==> config.mk <==
export PLATFORM = asap7
export DESIGN_NAME = div_unit_flat
export DESIGN_NICKNAME = d
export VERILOG_FILES = /design/src/rtl/div_if.sv /design/src/rtl/div_unit.sv /design/src/flat_wrapper.sv
export SDC_FILE = /design/constraint.sdc
export NUM_CORES = 1
export LEC_CHECK = 0
export ABC_AREA = 1
export BUFFER_PORTS_ARGS = -buffer_cell BUFx2_ASAP7_75t_R
export CELL_PAD_IN_SITES_DETAIL_PLACEMENT = 0
export CELL_PAD_IN_SITES_GLOBAL_PLACEMENT = 2
export CORE_AREA = 1 1 17.3 33.7
export CORNER = TC
export DETAILED_ROUTE_END_ITERATION = 10
export DIE_AREA = 0 0 18.3 34.7
export PLACE_DENSITY = 0.94
export SLEW_MARGIN = 20
export SYNTH_ARGS = -nofsm -noshare
export SYNTH_HDL_FRONTEND = slang
export SYNTH_SLANG_ARGS = --single-unit
==> constraint.sdc <==
# times in ps, capacitances in fF
create_clock -name clock -period 1065 [get_ports clock]
set_input_delay 53.25 -clock clock [delete_from_list [all_inputs] [get_ports clock]]
set_output_delay 53.25 -clock clock [all_outputs]
set_load 1 [all_outputs]
==> src/rtl/div_if.sv <==
// Request/result bundle between control logic and the iterative divider.
// The div_unsigned field exists only when DIVU_EN is defined.
interface div_if #(
    parameter int WIDTH = 32
);
    logic             div_start;
    logic [WIDTH-1:0] dividend;
    logic [WIDTH-1:0] divisor;
`ifdef DIVU_EN
    logic             div_unsigned;
`endif
    logic [WIDTH-1:0] hi_out;
    logic [WIDTH-1:0] lo_out;
    logic             busy;
    logic             done;
    logic             div_zero;

    modport master (
        output div_start, dividend, divisor,
`ifdef DIVU_EN
        output div_unsigned,
`endif
        input  hi_out, lo_out, busy, done, div_zero
    );

    modport slave (
        input  div_start, dividend, divisor,
`ifdef DIVU_EN
        input  div_unsigned,
`endif
        output hi_out, lo_out, busy, done, div_zero
    );
endinterface

==> src/rtl/div_unit.sv <==
// Iterative restoring divider: quotient on lo_out, remainder on hi_out, signed by default.
// Optional macro DIVU_EN adds the div_unsigned request field (DIVU semantics).
module div_unit #(
    parameter int WIDTH = 32
) (
    input  logic  clock,
    input  logic  reset,
    div_if.slave  bus
);
    localparam int CNT_W = $clog2(WIDTH) + 1;

    typedef enum logic [1:0] {S_IDLE, S_CALC, S_FIX} state_t;

    state_t           state_q, state_d;
    logic [CNT_W-1:0] count_q, count_d;
    logic [WIDTH-1:0] rem_q, rem_d;
    logic [WIDTH-1:0] quo_q, quo_d;
    logic [WIDTH-1:0] dvs_q, dvs_d;
    logic             q_neg_q, q_neg_d;
    logic             r_neg_q, r_neg_d;
    logic [WIDTH-1:0] hi_q, hi_d;
    logic [WIDTH-1:0] lo_q, lo_d;
    logic             busy_q, busy_d;
    logic             done_q, done_d;
    logic             dz_q, dz_d;

    logic             sign_mode;
    logic [WIDTH:0]   shifted;
    logic [WIDTH:0]   diff;

    function automatic logic [WIDTH-1:0] cond_neg(input logic [WIDTH-1:0] v, input logic neg);
        return neg ? (~v + WIDTH'(1)) : v;
    endfunction

`ifdef DIVU_EN
    assign sign_mode = ~bus.div_unsigned;
`else
    assign sign_mode = 1'b1;
`endif

    // The partial remainder is always below the divisor, so the extra top bit of
    // the difference is a pure borrow flag: clear means shifted >= divisor.
    assign shifted = {rem_q, quo_q[WIDTH-1]};
    assign diff    = shifted - {1'b0, dvs_q};

    always_comb begin
        state_d = state_q;
        count_d = count_q;
        rem_d   = rem_q;
        quo_d   = quo_q;
        dvs_d   = dvs_q;
        q_neg_d = q_neg_q;
        r_neg_d = r_neg_q;
        hi_d    = hi_q;
        lo_d    = lo_q;
        busy_d  = busy_q;
        done_d  = 1'b0;
        dz_d    = 1'b0;
        case (state_q)
            S_IDLE: begin
                if (bus.div_start) begin
                    if (bus.divisor == '0) begin
                        dz_d = 1'b1;
                    end else begin
                        quo_d   = cond_neg(bus.dividend, sign_mode & bus.dividend[WIDTH-1]);
                        dvs_d   = cond_neg(bus.divisor, sign_mode & bus.divisor[WIDTH-1]);
                        rem_d   = '0;
                        count_d = CNT_W'(WIDTH);
                        q_neg_d = sign_mode & (bus.dividend[WIDTH-1] ^ bus.divisor[WIDTH-1]);
                        r_neg_d = sign_mode & bus.dividend[WIDTH-1];
                        busy_d  = 1'b1;
                        state_d = S_CALC;
                    end
                end
            end
            S_CALC: begin
                if (!diff[WIDTH]) begin
                    rem_d = diff[WIDTH-1:0];
                    quo_d = {quo_q[WIDTH-2:0], 1'b1};
                end else begin
                    rem_d = shifted[WIDTH-1:0];
                    quo_d = {quo_q[WIDTH-2:0], 1'b0};
                end
                count_d = count_q - CNT_W'(1);
                if (count_q == CNT_W'(1)) begin
                    state_d = S_FIX;
                end
            end
            S_FIX: begin
                lo_d    = cond_neg(quo_q, q_neg_q);
                hi_d    = cond_neg(rem_q, r_neg_q);
                done_d  = 1'b1;
                busy_d  = 1'b0;
                state_d = S_IDLE;
            end
            default: begin
                state_d = S_IDLE;
                busy_d  = 1'b0;
            end
        endcase
    end

    always_ff @(posedge clock) begin
        if (reset) begin
            state_q <= S_IDLE;
            count_q <= '0;
            rem_q   <= '0;
            quo_q   <= '0;
            dvs_q   <= '0;
            q_neg_q <= 1'b0;
            r_neg_q <= 1'b0;
            hi_q    <= '0;
            lo_q    <= '0;
            busy_q  <= 1'b0;
            done_q  <= 1'b0;
            dz_q    <= 1'b0;
        end else begin
            state_q <= state_d;
            count_q <= count_d;
            rem_q   <= rem_d;
            quo_q   <= quo_d;
            dvs_q   <= dvs_d;
            q_neg_q <= q_neg_d;
            r_neg_q <= r_neg_d;
            hi_q    <= hi_d;
            lo_q    <= lo_d;
            busy_q  <= busy_d;
            done_q  <= done_d;
            dz_q    <= dz_d;
        end
    end

    assign bus.hi_out   = hi_q;
    assign bus.lo_out   = lo_q;
    assign bus.busy     = busy_q;
    assign bus.done     = done_q;
    assign bus.div_zero = dz_q;
endmodule

==> src/flat_wrapper.sv <==
// flat-port wrapper written by rule: the top's interface ports become plain ports
module div_unit_flat 
#(
    parameter int WIDTH = 32
)
  (clock, reset, bus_div_start, bus_dividend, bus_divisor, bus_hi_out, bus_lo_out, bus_busy, bus_done, bus_div_zero);
  div_if #(.WIDTH(WIDTH)) bus_i ();
  input  logic clock;
  input  logic reset;
  input wire logic [$bits(bus_i.div_start)-1:0] bus_div_start;
  input wire logic [$bits(bus_i.dividend)-1:0] bus_dividend;
  input wire logic [$bits(bus_i.divisor)-1:0] bus_divisor;
  output wire logic [$bits(bus_i.hi_out)-1:0] bus_hi_out;
  output wire logic [$bits(bus_i.lo_out)-1:0] bus_lo_out;
  output wire logic [$bits(bus_i.busy)-1:0] bus_busy;
  output wire logic [$bits(bus_i.done)-1:0] bus_done;
  output wire logic [$bits(bus_i.div_zero)-1:0] bus_div_zero;
  assign bus_i.div_start = bus_div_start;
  assign bus_i.dividend = bus_dividend;
  assign bus_i.divisor = bus_divisor;
  assign bus_hi_out = bus_i.hi_out;
  assign bus_lo_out = bus_i.lo_out;
  assign bus_busy = bus_i.busy;
  assign bus_done = bus_i.done;
  assign bus_div_zero = bus_i.div_zero;
  div_unit #(.WIDTH(WIDTH)) u_core (.clock(clock), .reset(reset), .bus(bus_i));
endmodule
## After elaboration in Yosys (flattened, before gate mapping)

Cells that the tools add are included.

- Flip-flop bits (word level): 173
- Bits of input ports: 67
- Output and inout port bits: 67
- Word-level logic and storage cells: 65

- $add $sub $neg: 6
- Equality and inequality tests: 6
- Multiplexer cells: 24
- Bitwise logic cells: 9
- Reductions and logical operators: 8

Operator list:

| kind | count |
|---|---|
| 2-to-1 mux 32 bit | 9 |
| adder 32 x 1 -> 32 bit, second input constant | 4 |
| inverter 32 bit | 4 |
| one-hot mux 32 bit (2 select lines) | 2 |
| subtractor 33 x 32 -> 33 bit | 1 |
| zero test 32 bit | 1 |
| 2-to-1 mux 6 bit | 2 |
| one-hot mux 6 bit (2 select lines) | 1 |
| AND reduction 3 bit | 4 |
| equality test 6 x 1 -> 1 bit, second input constant | 1 |
| 2-to-1 mux 2 bit | 3 |
| subtractor 6 x 1 -> 6 bit, second input constant | 1 |
| 2-to-1 mux 1 bit | 5 |
| inequality test 2 bit, second input constant | 2 |
| inverter 1 bit | 4 |
| one-hot mux 2 bit (2 select lines) | 1 |
| OR reduction 3 bit | 1 |
| equality test 2 x 1 -> 1 bit, second input constant | 1 |
| equality test 2 bit, second input constant | 1 |
| zero test 2 bit | 1 |
| inequality test 2 x 1 -> 1 bit, second input constant | 1 |
| one-hot mux 1 bit (2 select lines) | 1 |
| nonzero test 2 bit | 1 |
| XOR 1 bit | 1 |

## Logic depth before layout (Yosys ltp)

Gate-level depths: netlist of run 1.

- Word-level depth: 6
- Gate-level depth with buffers: 16
- Gate-level depth less buffers: 15

## Worst setup path before layout of run 1

Ideal clock, no wire load.

- Path kind: register to register
- Start: reg u_core.quo_q[31]
- End: reg u_core.rem_q[18]
- Setup time: 21.5 ps
- Arrival: 407.3 ps
- Data required time: 1,043.5 ps
- Slack: 636.2 ps
- Cell stages (with the launch flop): 17
- Buffers on the path: 1
- Clock period less this slack: 428.8 ps
- Path through: DFFHQNx1 > INVx1 > NOR2x1 > INVx1 > FAx1 > INVx1 > NAND3x1 > AOI21x1 > NAND2x1 > AOI21x1 > OAI21x1 > NAND3x2 > NAND2x2 > BUFx12f > AOI21x1 > NAND2x1 > AOI21x1

- Word-level cells in the longest chain between the ends: 3

Ends and longest elaborated chain:

| element | RTL line | text |
|---|---|---|
| start, declared | div_unit.sv:17 | `logic [WIDTH-1:0] quo_q, quo_d;` |
| start signal, assigned | div_unit.sv:121 | `quo_q <= quo_d;` |
| subtractor 33 x 32 -> 33 bit | div_unit.sv:44 | `assign diff = shifted - {1'b0, dvs_q};` |
| 2-to-1 mux 32 bit | div_unit.sv:77 | `if (!diff[WIDTH]) begin` |
| one-hot mux 32 bit (2 select lines) | div_unit.sv:59 | `case (state_q)` |
| end signal, assigned | div_unit.sv:120 | `rem_q <= rem_d;` |
| end, declared | div_unit.sv:16 | `logic [WIDTH-1:0] rem_q, rem_d;` |

Every way passes these cells.
A chain may end at the register's enable or synchronous reset.

## Worst setup path in the final report of run 1

- Start: reg u_core.rem_q[20]
- End: reg u_core.rem_q[29]

- Word-level cells in the longest chain between the ends: 3

Ends and longest elaborated chain:

| element | RTL line |
|---|---|
| subtractor 33 x 32 -> 33 bit | div_unit.sv:44 |
| 2-to-1 mux 32 bit | div_unit.sv:77 |
| one-hot mux 32 bit (2 select lines) | div_unit.sv:59 |

Every way passes these cells.

==> results.json, run 1 <==
{
  "cts_buffers": 17,
  "row_count": 120,
  "hold_depth": 3,
  "synth_compound_area_share_pct": 30.4,
  "synth-simple-area-share_pct": 25.2,
  "reg2reg_from": "u_core.rem_q[20]",
  "routabilityCongestion": 0.652,
  "synthesis.nets": 1986,
  "setup_slack_ps": 496,
  "ys_async_sr_fraction_pct": 0,
  "syn_inst": 1918,
  "cts_resized": 0,
  "port_buffers": 133,
  "crit_type": "reg2reg",
  "ys_seq_area_share_pct": 23.0,
  "initial_core_util_pct": 41.6,
  "setup_viol": 0,
  "routedWlPerCell_microns": 2.37,
  "ys.warnings.count": 1,
  "cp-end-kind": "flop",
  "finalCritPeriodShare_pct": 53.5,
  "yosysTopAreaCellShare_pct": 23.0,
  "worstHoldStart": "bus_dividend[0]",
  "status": "finished, final reports clean",
  "syn_area_sq_um": 219,
  "drt_wl_total_microns": 5320,
  "stdcell_area_sq_um": 238,
  "max_freq_ghz": 1.76,
  "drive_above_1_share_pct": 26.5,
  "yosys_most_used_dff": "DFFHQNx1",
  "die_w_microns": 18.3,
  "hold_violations": 0,
  "drt.antenna.violating_nets": 0,
  "rrSetupSlack_ps": 496,
  "die_h_microns": 34.7,
  "track_usage_pct": 10.2,
  "die_area_sq_um": 635,
  "cp.arrival_ps": 629,
  "cts_buffer_depth": 2,
  "syn_to_final_growth_pct": 8.49,
  "cp_data_required_time_ps": 1125,
  "clkLatencyLatePin_ps": 82,
  "cts_tree": "done",
  "crit_path_max_fanout": 18,
  "num_io_pins": 134,
  "avgSynthCellArea_sq_um": 0.114,
  "htreeDepth": 4,
  "viasPerCell": 6.98,
  "slew_viol_final": 0,
  "ir_worst_vdd_mv": 1.80,
  "synth-adder-area-share_pct": 0.213,
  "drc": 0,
  "yosys.area_share.xor_xnor_pct": 11.4,
  "hold_path_end": "u_core.quo_q[0]",
  "ff_latch_area_sq_um": 50.4,
  "yosysTopAreaCell": "DFFHQNx1",
  "multi_input_area_sq_um": 147,
  "hold_class": "in2reg",
  "r2r_cells": 12,
  "nets": 2055,
  "maxCapViolations": 0,
  "overflow": 0,
  "rsz0062_at_grt": "no",
  "ys_ff_latch": 173,
  "synth_area_leaders": "DFFHQNx1 23%, AOI21x1 13%, XOR2x2 8.9%",
  "start_kind": "flop",
  "finalClockSkew_ps": 8.40,
  "drt_iter0_markers": 245,
  "cts_sinks": 173,
  "core_area_sq_um": 527,
  "grt_max_degree": 59,
  "relSlewSlack_pct": 21.4,
  "r2r-end": "u_core.rem_q[29]",
  "vias": 15630,
  "firstDrtPassIters": 4,
  "clk_pin_slew_ps": 17,
  "root_buffer": "BUFx8",
  "grt_pass1_wl_microns": 8090,
  "synth_comb_area_leader": "compound AO/OA/AOI/OAI gates",
  "powerDensity_mw_per_mm2": 4740,
  "fin_tns_setup_ps": 0,
  "tightest_slew_ps": 252,
  "static-leakage-power_nw": 216,
  "place_ws_ps": 505,
  "place_area_sq_um": 229,
  "grt_pass1_vias": 15192,
  "synth_cell_types": 39,
  "fill_cells": 2766,
  "antenna_cells": 0,
  "dp_hpwl_microns": 4270,
  "period_minus_slack_ps": 569
}
kinds of logic after synthesis:
family / Yosys count
AND/OR/NAND/NOR: 579
buffers and inverters: 397
XOR/XNOR: 155
AO/OA/AOI/OAI: 611
flip-flops: 173
adder cells (fa/ha/maj): 3
cells in the mapped netlist (20+ instances only):
cell type	n
AND2x2	40
AND3x1	71
AO21x1	136
AOI21x1	244
BUFx2	75
DFFHQNx1	173
INVx1	284
NAND2x1	209
NAND3x1	20
NOR2x1	159
OA21x2	83
OAI21x1	132
XNOR2x2	31
XOR2x2	122
power by group:
| group | internal, mW | total (mW) | leakage, nW | switching (mW) |
|---|---|---|---|---|
| clock network | 0.135 | 0.229 | 11.6 | 0.0934 |
| logic | 0.259 | 0.650 | 166 | 0.391 |
| registers | 0.220 | 0.250 | 38.4 | 0.0293 |
| total | 0.614 | 1.13 | 216 | 0.514 |
through the flow:
| stage | util, % | hold slack [ps] | total power, mW | cells |
|---|---|---|---|---|
| finish | 45.2 | 3.22 | 1.13 | 2240 |
| global route | 45.2 | 1.40 | 1.16 | 2240 |
| CTS | 45.1 | 1.52 | 1.13 | 2236 |
| detailed placement | 43.5 | 59.7 | 0.903 | 2202 |
| global placement | 43.4 | 59.8 | 0.899 | 2200 |
| floorplan | - | 56.6 | 0.839 | 1918 |
cell type report:
type,count,area share [%]
Multi-Input combinational cell,1348,61.9
Sequential cell,173,21.2
Inverter,294,5.49
Timing Repair Buffer,153,5.09
Tap cell,240,2.94
Clock buffer,22,2.72
Clock inverter,10,0.644
metal layers:
layer  track usage (%)  wire length [microns]  up-vias
M6                   0                      0        2
M2                17.3                   1630     8640
M7               0.149                      9        -
M1                   -                      -     6275
M4                1.86                    264      120
M3                25.7                   3180      591
M5                3.52                    242        2
worst max-delay path by stage:
stage	startpoint	endpoint	slack, ps	cells after the start
2_1_floorplan	u_core.quo_q[31]	u_core.rem_q[18]	636	16
3_3_place_gp	bus_divisor[0]	u_core.rem_q[31]	480	13
3_5_place_dp	u_core.rem_q[20]	u_core.rem_q[22]	505	12
4_1_cts	u_core.rem_q[20]	u_core.rem_q[29]	499	12
5_1_grt	u_core.rem_q[20]	u_core.rem_q[29]	478	12
6_report	u_core.rem_q[20]	u_core.rem_q[29]	496	12
worst max-delay path, cell delays in order, from the launching register on:
cell	delay, ps
DFFHQNx1	91
NOR2x1	38
OAI21x1	26
INVx1	14
AOI21x1	20
OAI21x1	19
AOI21x1	43
INVx2	21
OAI21x1	112
NAND2x2	79
NAND2x1	42
OAI21x1	18
AOI21x1	15
sequential cells by signal, summed over array words and instances, names as in the netlist:
name / cells
u_core.q_neg_q: 1
u_core.bus.done: 1
u_core.bus.busy: 1
u_core.state_q: 2
u_core.bus.hi_out: 32
u_core.count_q: 6
u_core.bus.div_zero: 1
u_core.rem_q: 32
u_core.dvs_q: 32
u_core.r_neg_q: 1
u_core.quo_q: 32
u_core.bus.lo_out: 32
timing repair:
action                    in CTS  in global routing
hold buffers                   2                  0
setup buffers                  0                  0
hold endpoints to repair       2                  0
layout by cell type (no fill, tap or decap), types with 2 or more instances in the layout:
cell type	instances
AND2x2	40
AND3x1	71
AND4x1	4
AND5x1	4
AO21x1	136
AOI211x1	7
AOI21x1	244
BUFx10	3
BUFx16f	16
BUFx2	134
BUFx3	10
BUFx6f	6
CKINVDCx6p67	2
DFFHQNx1	173
INVx1	282
INVx2	11
INVx3	3
INVx6	5
MAJx2	2
NAND2x1	209
NAND2x2	14
NAND3x1	20
NAND3x2	2
NOR2x1	159
NOR2x2	9
NOR3x1	9
NOR3x2	2
OA211x2	2
OA21x2	83
OA22x2	6
OAI21x1	132
OR2x2	19
OR3x1	10
OR4x1	6
XNOR2x1	2
XNOR2x2	31
XOR2x2	122
Power figures use the tool's default switching activity.
==> inputs of run 2 (changes only) <==
--- a/config.mk
+++ b/config.mk
@@ -5,15 +5,15 @@
 export SDC_FILE = /design/constraint.sdc
 export NUM_CORES = 1
 export LEC_CHECK = 0
-export ABC_AREA = 1
+export ABC_AREA = 0
 export BUFFER_PORTS_ARGS = -buffer_cell BUFx2_ASAP7_75t_R
 export CELL_PAD_IN_SITES_DETAIL_PLACEMENT = 0
 export CELL_PAD_IN_SITES_GLOBAL_PLACEMENT = 2
-export CORE_AREA = 1 1 17.3 33.7
+export CORE_AREA = 1 1 16.2 31.5
 export CORNER = TC
 export DETAILED_ROUTE_END_ITERATION = 10
-export DIE_AREA = 0 0 18.3 34.7
-export PLACE_DENSITY = 0.94
+export DIE_AREA = 0 0 17.2 32.5
+export PLACE_DENSITY = 0.89
 export SLEW_MARGIN = 20
 export SYNTH_ARGS = -nofsm -noshare
 export SYNTH_HDL_FRONTEND = slang
==> constraint.sdc (replaced) <==
# times in ps, capacitances in fF
create_clock -name clock -period 587 [get_ports clock]
set_input_delay 29.35 -clock clock [delete_from_list [all_inputs] [get_ports clock]]
set_output_delay 29.35 -clock clock [all_outputs]
set_load 1 [all_outputs]
==> run 2 against run 1 <==
Against the previous run:
- synthesized cell count shrank 25%
- die area is 12% lower
- sequential power is 98% higher
- clock-buffer cell count up 1
- hold slack improved by 1.2 ps
- non-clock buffer count rose by 6
- core utilization is 1.6 points lower
- critical path depth increased by 1
- global-route usage decreased by 0.76 points
- fmax increased by 5.9%
- final cell count down 22%
- highest routed layer is now M5
==> results.json, run 2 <==
{
  "port_buffers": 133,
  "fin_util_pct": 43.6,
  "rrSetupSlack_ps": 50,
  "start_kind": "flop",
  "grt_max_degree": 63,
  "synth_most_common_cell": "DFFHQNx1",
  "drc": 0,
  "yosysTopAreaCellShare_pct": 27.8,
  "synth_area_leaders": "DFFHQNx1 28%, XNOR2x2 13%, OA211x2 8.0%",
  "cts_resized": 0,
  "cp.arrival_ps": 602,
  "synth-simple-area-share_pct": 18.9,
  "cts_buffer_depth": 2,
  "ys.warnings.count": 1,
  "viasPerCell": 7.53,
  "fin_tns_setup_ps": 0,
  "die_w_microns": 17.2,
  "synth-adder-area-share_pct": 1.48,
  "synth_comb_area_leader": "compound AO/OA/AOI/OAI gates",
  "yosysTopAreaCell": "DFFHQNx1",
  "drt_wl_total_microns": 4450,
  "overflow": 0,
  "cts_sinks": 173,
  "worstHoldStart": "bus_dividend[29]",
  "final_common_cell": "DFFHQNx1",
  "die_area_sq_um": 559,
  "period_minus_slack_ps": 537,
  "maxCapViolations": 0,
  "crit_path_max_fanout": 31,
  "synthesis.nets": 1511,
  "initial_core_util_pct": 39.6,
  "synth_cell_types": 39,
  "synth_common_cells": "173 x DFFHQNx1, 150 x AO21x1, 142 x XNOR2x2",
  "max_freq_ghz": 1.86,
  "drt.antenna.violating_nets": 0,
  "reg2reg_from": "u_core.quo_q[31]",
  "static-leakage-power_nw": 191,
  "status": "finished, final reports clean",
  "finalCritPeriodShare_pct": 91.6,
  "dp_hpwl_microns": 3330,
  "syn_area_sq_um": 182,
  "synth_compound_area_share_pct": 27.8,
  "finalClockSkew_ps": 7.57,
  "antenna_cells": 0,
  "root_buffer": "BUFx8",
  "clk_pin_slew_ps": 16,
  "routabilityCongestion": 0.574,
  "ys_async_sr_fraction_pct": 0,
  "routedWlPerCell_microns": 2.53,
  "r2r_cells": 13,
  "row_count": 112,
  "ir_worst_vdd_mv": 4.43,
  "yosys.area_share.xor_xnor_pct": 16.6,
  "syn_inst": 1443,
  "setup_slack_ps": 49.5,
  "clkLatencyLatePin_ps": 82,
  "m3WireLength_microns": 2470,
  "track_usage_pct": 9.42,
  "core_area_sq_um": 459,
  "grt_pass1_vias": 12330,
  "htreeDepth": 4,
  "die_h_microns": 32.5,
  "place_ws_ps": 60.4,
  "setup_viol": 0,
  "nets": 1586,
  "cts_buffers": 17,
  "hold_class": "in2reg",
  "yosys_most_used_dff": "DFFHQNx1",
  "grt_pass1_wl_microns": 6720,
  "cts_tree": "done",
  "cp_data_required_time_ps": 652,
  "ys_seq_area_share_pct": 27.8,
  "relSlewSlack_pct": 35.8,
  "most-common-layout-cells": "172 x DFFHQNx1, 150 x AO21x1, 142 x XNOR2x2",
  "hold_path_end": "u_core.quo_q[29]",
  "avgSynthCellArea_sq_um": 0.126,
  "hold_depth": 4,
  "tightest_slew_ps": 206,
  "hold_violations": 0,
  "drive_above_1_share_pct": 45.6,
  "slew_viol_final": 0,
  "dr.max_layer_used": "M5",
  "powerDensity_mw_per_mm2": 11200,
  "m4_wirelength_microns": 306,
  "cp-end-kind": "flop",
  "rsz0062_at_grt": "no",
  "wl_m2_microns": 1600,
  "r2r-end": "u_core.rem_q[30]",
  "drt_iter0_markers": 288,
  "ys_ff_latch": 173,
  "num_io_pins": 134,
  "crit_type": "reg2reg",
  "firstDrtPassIters": 4,
  "syn_to_final_growth_pct": 10.2,
  "vias": 13210
}
-- run 2: worst max-delay path, cell delays in order, from the launching register on --
cell and delay, ps:
DFFHQNx1 69, NAND2x1 28, FAx1 27, INVx1 18, MAJx2 26, MAJx2 26
AO21x1 26, AO211x2 42, AO21x1 39, AO21x1 25, XNOR2x2 75, NAND2x1 56
OA222x2 46, NOR2x1 11
-- run 2: report_power, final --
group | internal (mW) | switching (mW) | leakage, nW | total [mW]
clock network | 0.240 | 0.161 | 11.2 | 0.401
registers | 0.419 | 0.0755 | 38.5 | 0.495
logic | 0.764 | 0.586 | 141 | 1.35
-- run 2: stage by stage --
step           power [mW]  area, sq um  cells  hold slack [ps]
2_1_floorplan        1.72          182   1443             48.8
6_report             2.25          200   1754             4.42
5_1_grt              2.31          200   1754             2.98
3_3_place_gp         1.84          192   1717             60.3
4_1_cts              2.25          200   1754             1.12
3_5_place_dp         1.85          192   1717             59.9
-- run 2: worst max-delay path by stage --
stage                     startpoint          endpoint  slack (ps)  depth (start not counted)
CTS                 u_core.quo_q[31]  u_core.rem_q[30]          49                         13
floorplan            u_core.rem_q[0]  u_core.rem_q[20]          99                         15
finish              u_core.quo_q[31]  u_core.rem_q[30]          50                         13
global placement      bus_divisor[3]  u_core.dvs_q[29]          67                         11
detailed placement    bus_divisor[3]  u_core.dvs_q[21]          60                         11
global route        u_core.quo_q[31]  u_core.rem_q[25]          32                         13
-- run 2: kinds of logic (layout without fill, tap and decap cells) --
kind of cell	after synthesis	count (layout)
xor+xnor	188	188
compound gates	444	444
simple gates	383	383
fa+ha+maj	20	20
buf+inv	235	322
flops	173	173
-- run 2: per-layer routing --
layer / vias to the layer above / GRT usage, %
M7: - / 0
M6: 0 / 0
M5: 0 / 1.87
M4: 64 / 2.12
M3: 586 / 21.9
M2: 7414 / 19.1
M1: 5146 / -
-- run 2: cell type report --
| cell class | instances | area [sq um] |
|---|---|---|
| Sequential cell | 173 | 50.5 |
| Clock buffer | 23 | 6.46 |
| Tap cell | 224 | 6.53 |
| Fill cell | 2369 | 259 |
| Timing Repair Buffer | 159 | 12.0 |
| Clock inverter | 8 | 1.06 |
| Multi-Input combinational cell | 1035 | 118 |
| Inverter | 132 | 5.79 |
-- run 2: timing repair --
item,in CTS,in global routing
hold buffers,6,0
endpoints found under the hold margin,6,0
setup buffers,0,0
==> inputs of run 3 (changes only) <==
==> constraint.sdc (replaced) <==
# times in ps, capacitances in fF
create_clock -name clock -period 587 [get_ports clock]
set_input_delay 58.7 -clock clock [delete_from_list [all_inputs] [get_ports clock]]
set_output_delay 58.7 -clock clock [all_outputs]
set_load 1 [all_outputs]
==> run 3 against run 2 <==
Against the previous run:
- final area increased by 0.12%
- worst setup slack got worse by 1.5 ps
- total power increased by 1.6%
- sequential share of layout area about the same
- register-to-register slack got worse by 2 ps
- hold slack improved by 14 ps
- wire length increased by 0.25%
- clock skew increased by 0.54 ps
- sequential power about the same
- core utilization increased by 0.054 points
- first-iteration DRC count increased by 15%
==> results.json, run 3 (synthesis results as in run 2) <==
{
  "status": "finished, final reports clean",
  "core_area_sq_um": 459,
  "cp-end-kind": "flop",
  "cts_setup_buffers": 0,
  "rsz0062_at_grt": "no",
  "finalCritPeriodShare_pct": 91.8,
  "grt_max_degree": 58,
  "cp.arrival_ps": 596,
  "syn_to_final_growth_pct": 10.3,
  "nets": 1583,
  "grt_pass1_vias": 12219,
  "routedWlPerCell_microns": 2.54,
  "grt_pass1_wl_microns": 6700,
  "crit_type": "reg2reg",
  "num_io_pins": 134,
  "slowest_delay_ps": 55,
  "finalClockSkew_ps": 8.11,
  "maxCapViolations": 0,
  "wl_m2_microns": 1550,
  "cts_tree": "done",
  "total_power_mw": 2.28,
  "slew_viol_final": 0,
  "drt_wl_total_microns": 4460,
  "overflow": 0,
  "antenna_cells": 0,
  "setup_viol": 0,
  "dp_hpwl_microns": 3410,
  "die_area_sq_um": 559,
  "hold_buffers": 0,
  "viasPerCell": 7.44,
  "crit_path_max_fanout": 17,
  "powerDensity_mw_per_mm2": 11400,
  "m3WireLength_microns": 2480,
  "stdcell_area_sq_um": 200,
  "root_buffer": "BUFx8",
  "cts_resized": 0,
  "cts_buffers": 17,
  "most-common-layout-cells": "172 x DFFHQNx1, 150 x AO21x1, 142 x XNOR2x2",
  "die_w_microns": 17.2,
  "cts_buffer_depth": 2,
  "m4_wirelength_microns": 307,
  "drt_iter0_markers": 330,
  "tightest_slew_ps": 218,
  "clk_pin_slew_ps": 14,
  "place_ws_ps": 46.1,
  "hold_violations": 0,
  "crit_top_cell": "AO21x1",
  "die_h_microns": 32.5,
  "routabilityCongestion": 0.564,
  "hold_class": "in2reg",
  "drive_above_1_share_pct": 45.5,
  "htreeDepth": 4,
  "final_common_cell": "DFFHQNx1",
  "port_buffers": 133,
  "ir_worst_vdd_mv": 4.71,
  "clkLatencyLatePin_ps": 83,
  "cp_top_family": "compound AO/OA/AOI/OAI gates",
  "fin_tns_setup_ps": 0,
  "cp_cell_sequence": "INVx1 > FAx1 > INVx1 > MAJx2 > MAJx2 > AO21x1 > AO211x2 > AO21x1 > AO21x1 > XNOR2x2 > BUFx6f > AND2x2 > XNOR2x2 > OAI22x1",
  "static-leakage-power_nw": 192,
  "drt.antenna.violating_nets": 0,
  "cp_slowest_cell": "XNOR2x2",
  "cp_data_required_time_ps": 644,
  "fill_cells": 2311,
  "relSlewSlack_pct": 32.0,
  "drc": 0,
  "start_kind": "flop",
  "max_freq_ghz": 1.86,
  "path_buf_inv": 3,
  "vias": 13034,
  "place_area_sq_um": 193,
  "track_usage_pct": 9.45,
  "cts_sinks": 173,
  "period_minus_slack_ps": 539,
  "initial_core_util_pct": 39.6,
  "setup_slack_ps": 48.0,
  "firstDrtPassIters": 5,
  "row_count": 112
}
==> run 3: cell count changes in the layout (fill, tap and decap cells not counted), moves of 2 or more <==
| cell | delta |
|---|---|
| BUFx4f | +2 |
| BUFx6f | +2 |
| INVx5 | +4 |
| BUFx2 | -7 |
| INVx6 | -4 |
==> run 3: report_power, final <==
part / switching (mW) / leakage [nW] / total [mW] / internal (mW)
logic: 0.596 / 142 / 1.37 / 0.778
registers: 0.0750 / 38.5 / 0.494 / 0.419
clock network: 0.161 / 11.6 / 0.414 / 0.254
total: 0.832 / 192 / 2.28 / 1.45
==> run 3: worst paths after layout <==
| path | startpoint | to | slack [ps] | depth (start not counted) |
|---|---|---|---|---|
| min reg2reg | u_core.rem_q[31] | u_core.rem_q[31] | 61 | 1 |
| max reg2reg | u_core.rem_q[0] | u_core.rem_q[5] | 48 | 14 |
| min | bus_divisor[0] | u_core.dvs_q[0] | 19 | 2 |
| max | u_core.rem_q[0] | u_core.rem_q[5] | 48 | 14 |
==> run 3: layout make-up <==
cell class	count	area (sq um)	area share [%]
Clock buffer	24	6.85	3.42
Clock inverter	8	0.977	0.488
Inverter	132	5.79	2.89
Multi-Input combinational cell	1035	118	58.8
Sequential cell	173	50.5	25.2
Tap cell	224	6.53	3.26
Timing Repair Buffer	156	11.9	5.96
==> run 3: stage by stage <==
| step | hold WS, ps | util, % | instances |
|---|---|---|---|
| final | 18.6 | 43.7 | 1752 |
| after global routing | 15.1 | 43.7 | 1752 |
| after CTS | 13.5 | 43.7 | 1752 |
| after detailed placement | 59.8 | 42.0 | 1720 |
| after global placement | 59.0 | 42.0 | 1720 |
| after floorplan | 56.7 | - | 1443 |
==> run 3: metal layers <==
| metal | global-route usage, % | vias to the layer above | share of wire, % |
|---|---|---|---|
| M1 | - | 5141 | - |
| M2 | 18.5 | 7255 | 35 |
| M3 | 21.9 | 561 | 56 |
| M4 | 2.35 | 77 | 6.9 |
| M5 | 2.49 | 0 | 2.7 |
| M6 | 0 | 0 | 0 |
| M7 | 0 | - | 0 |
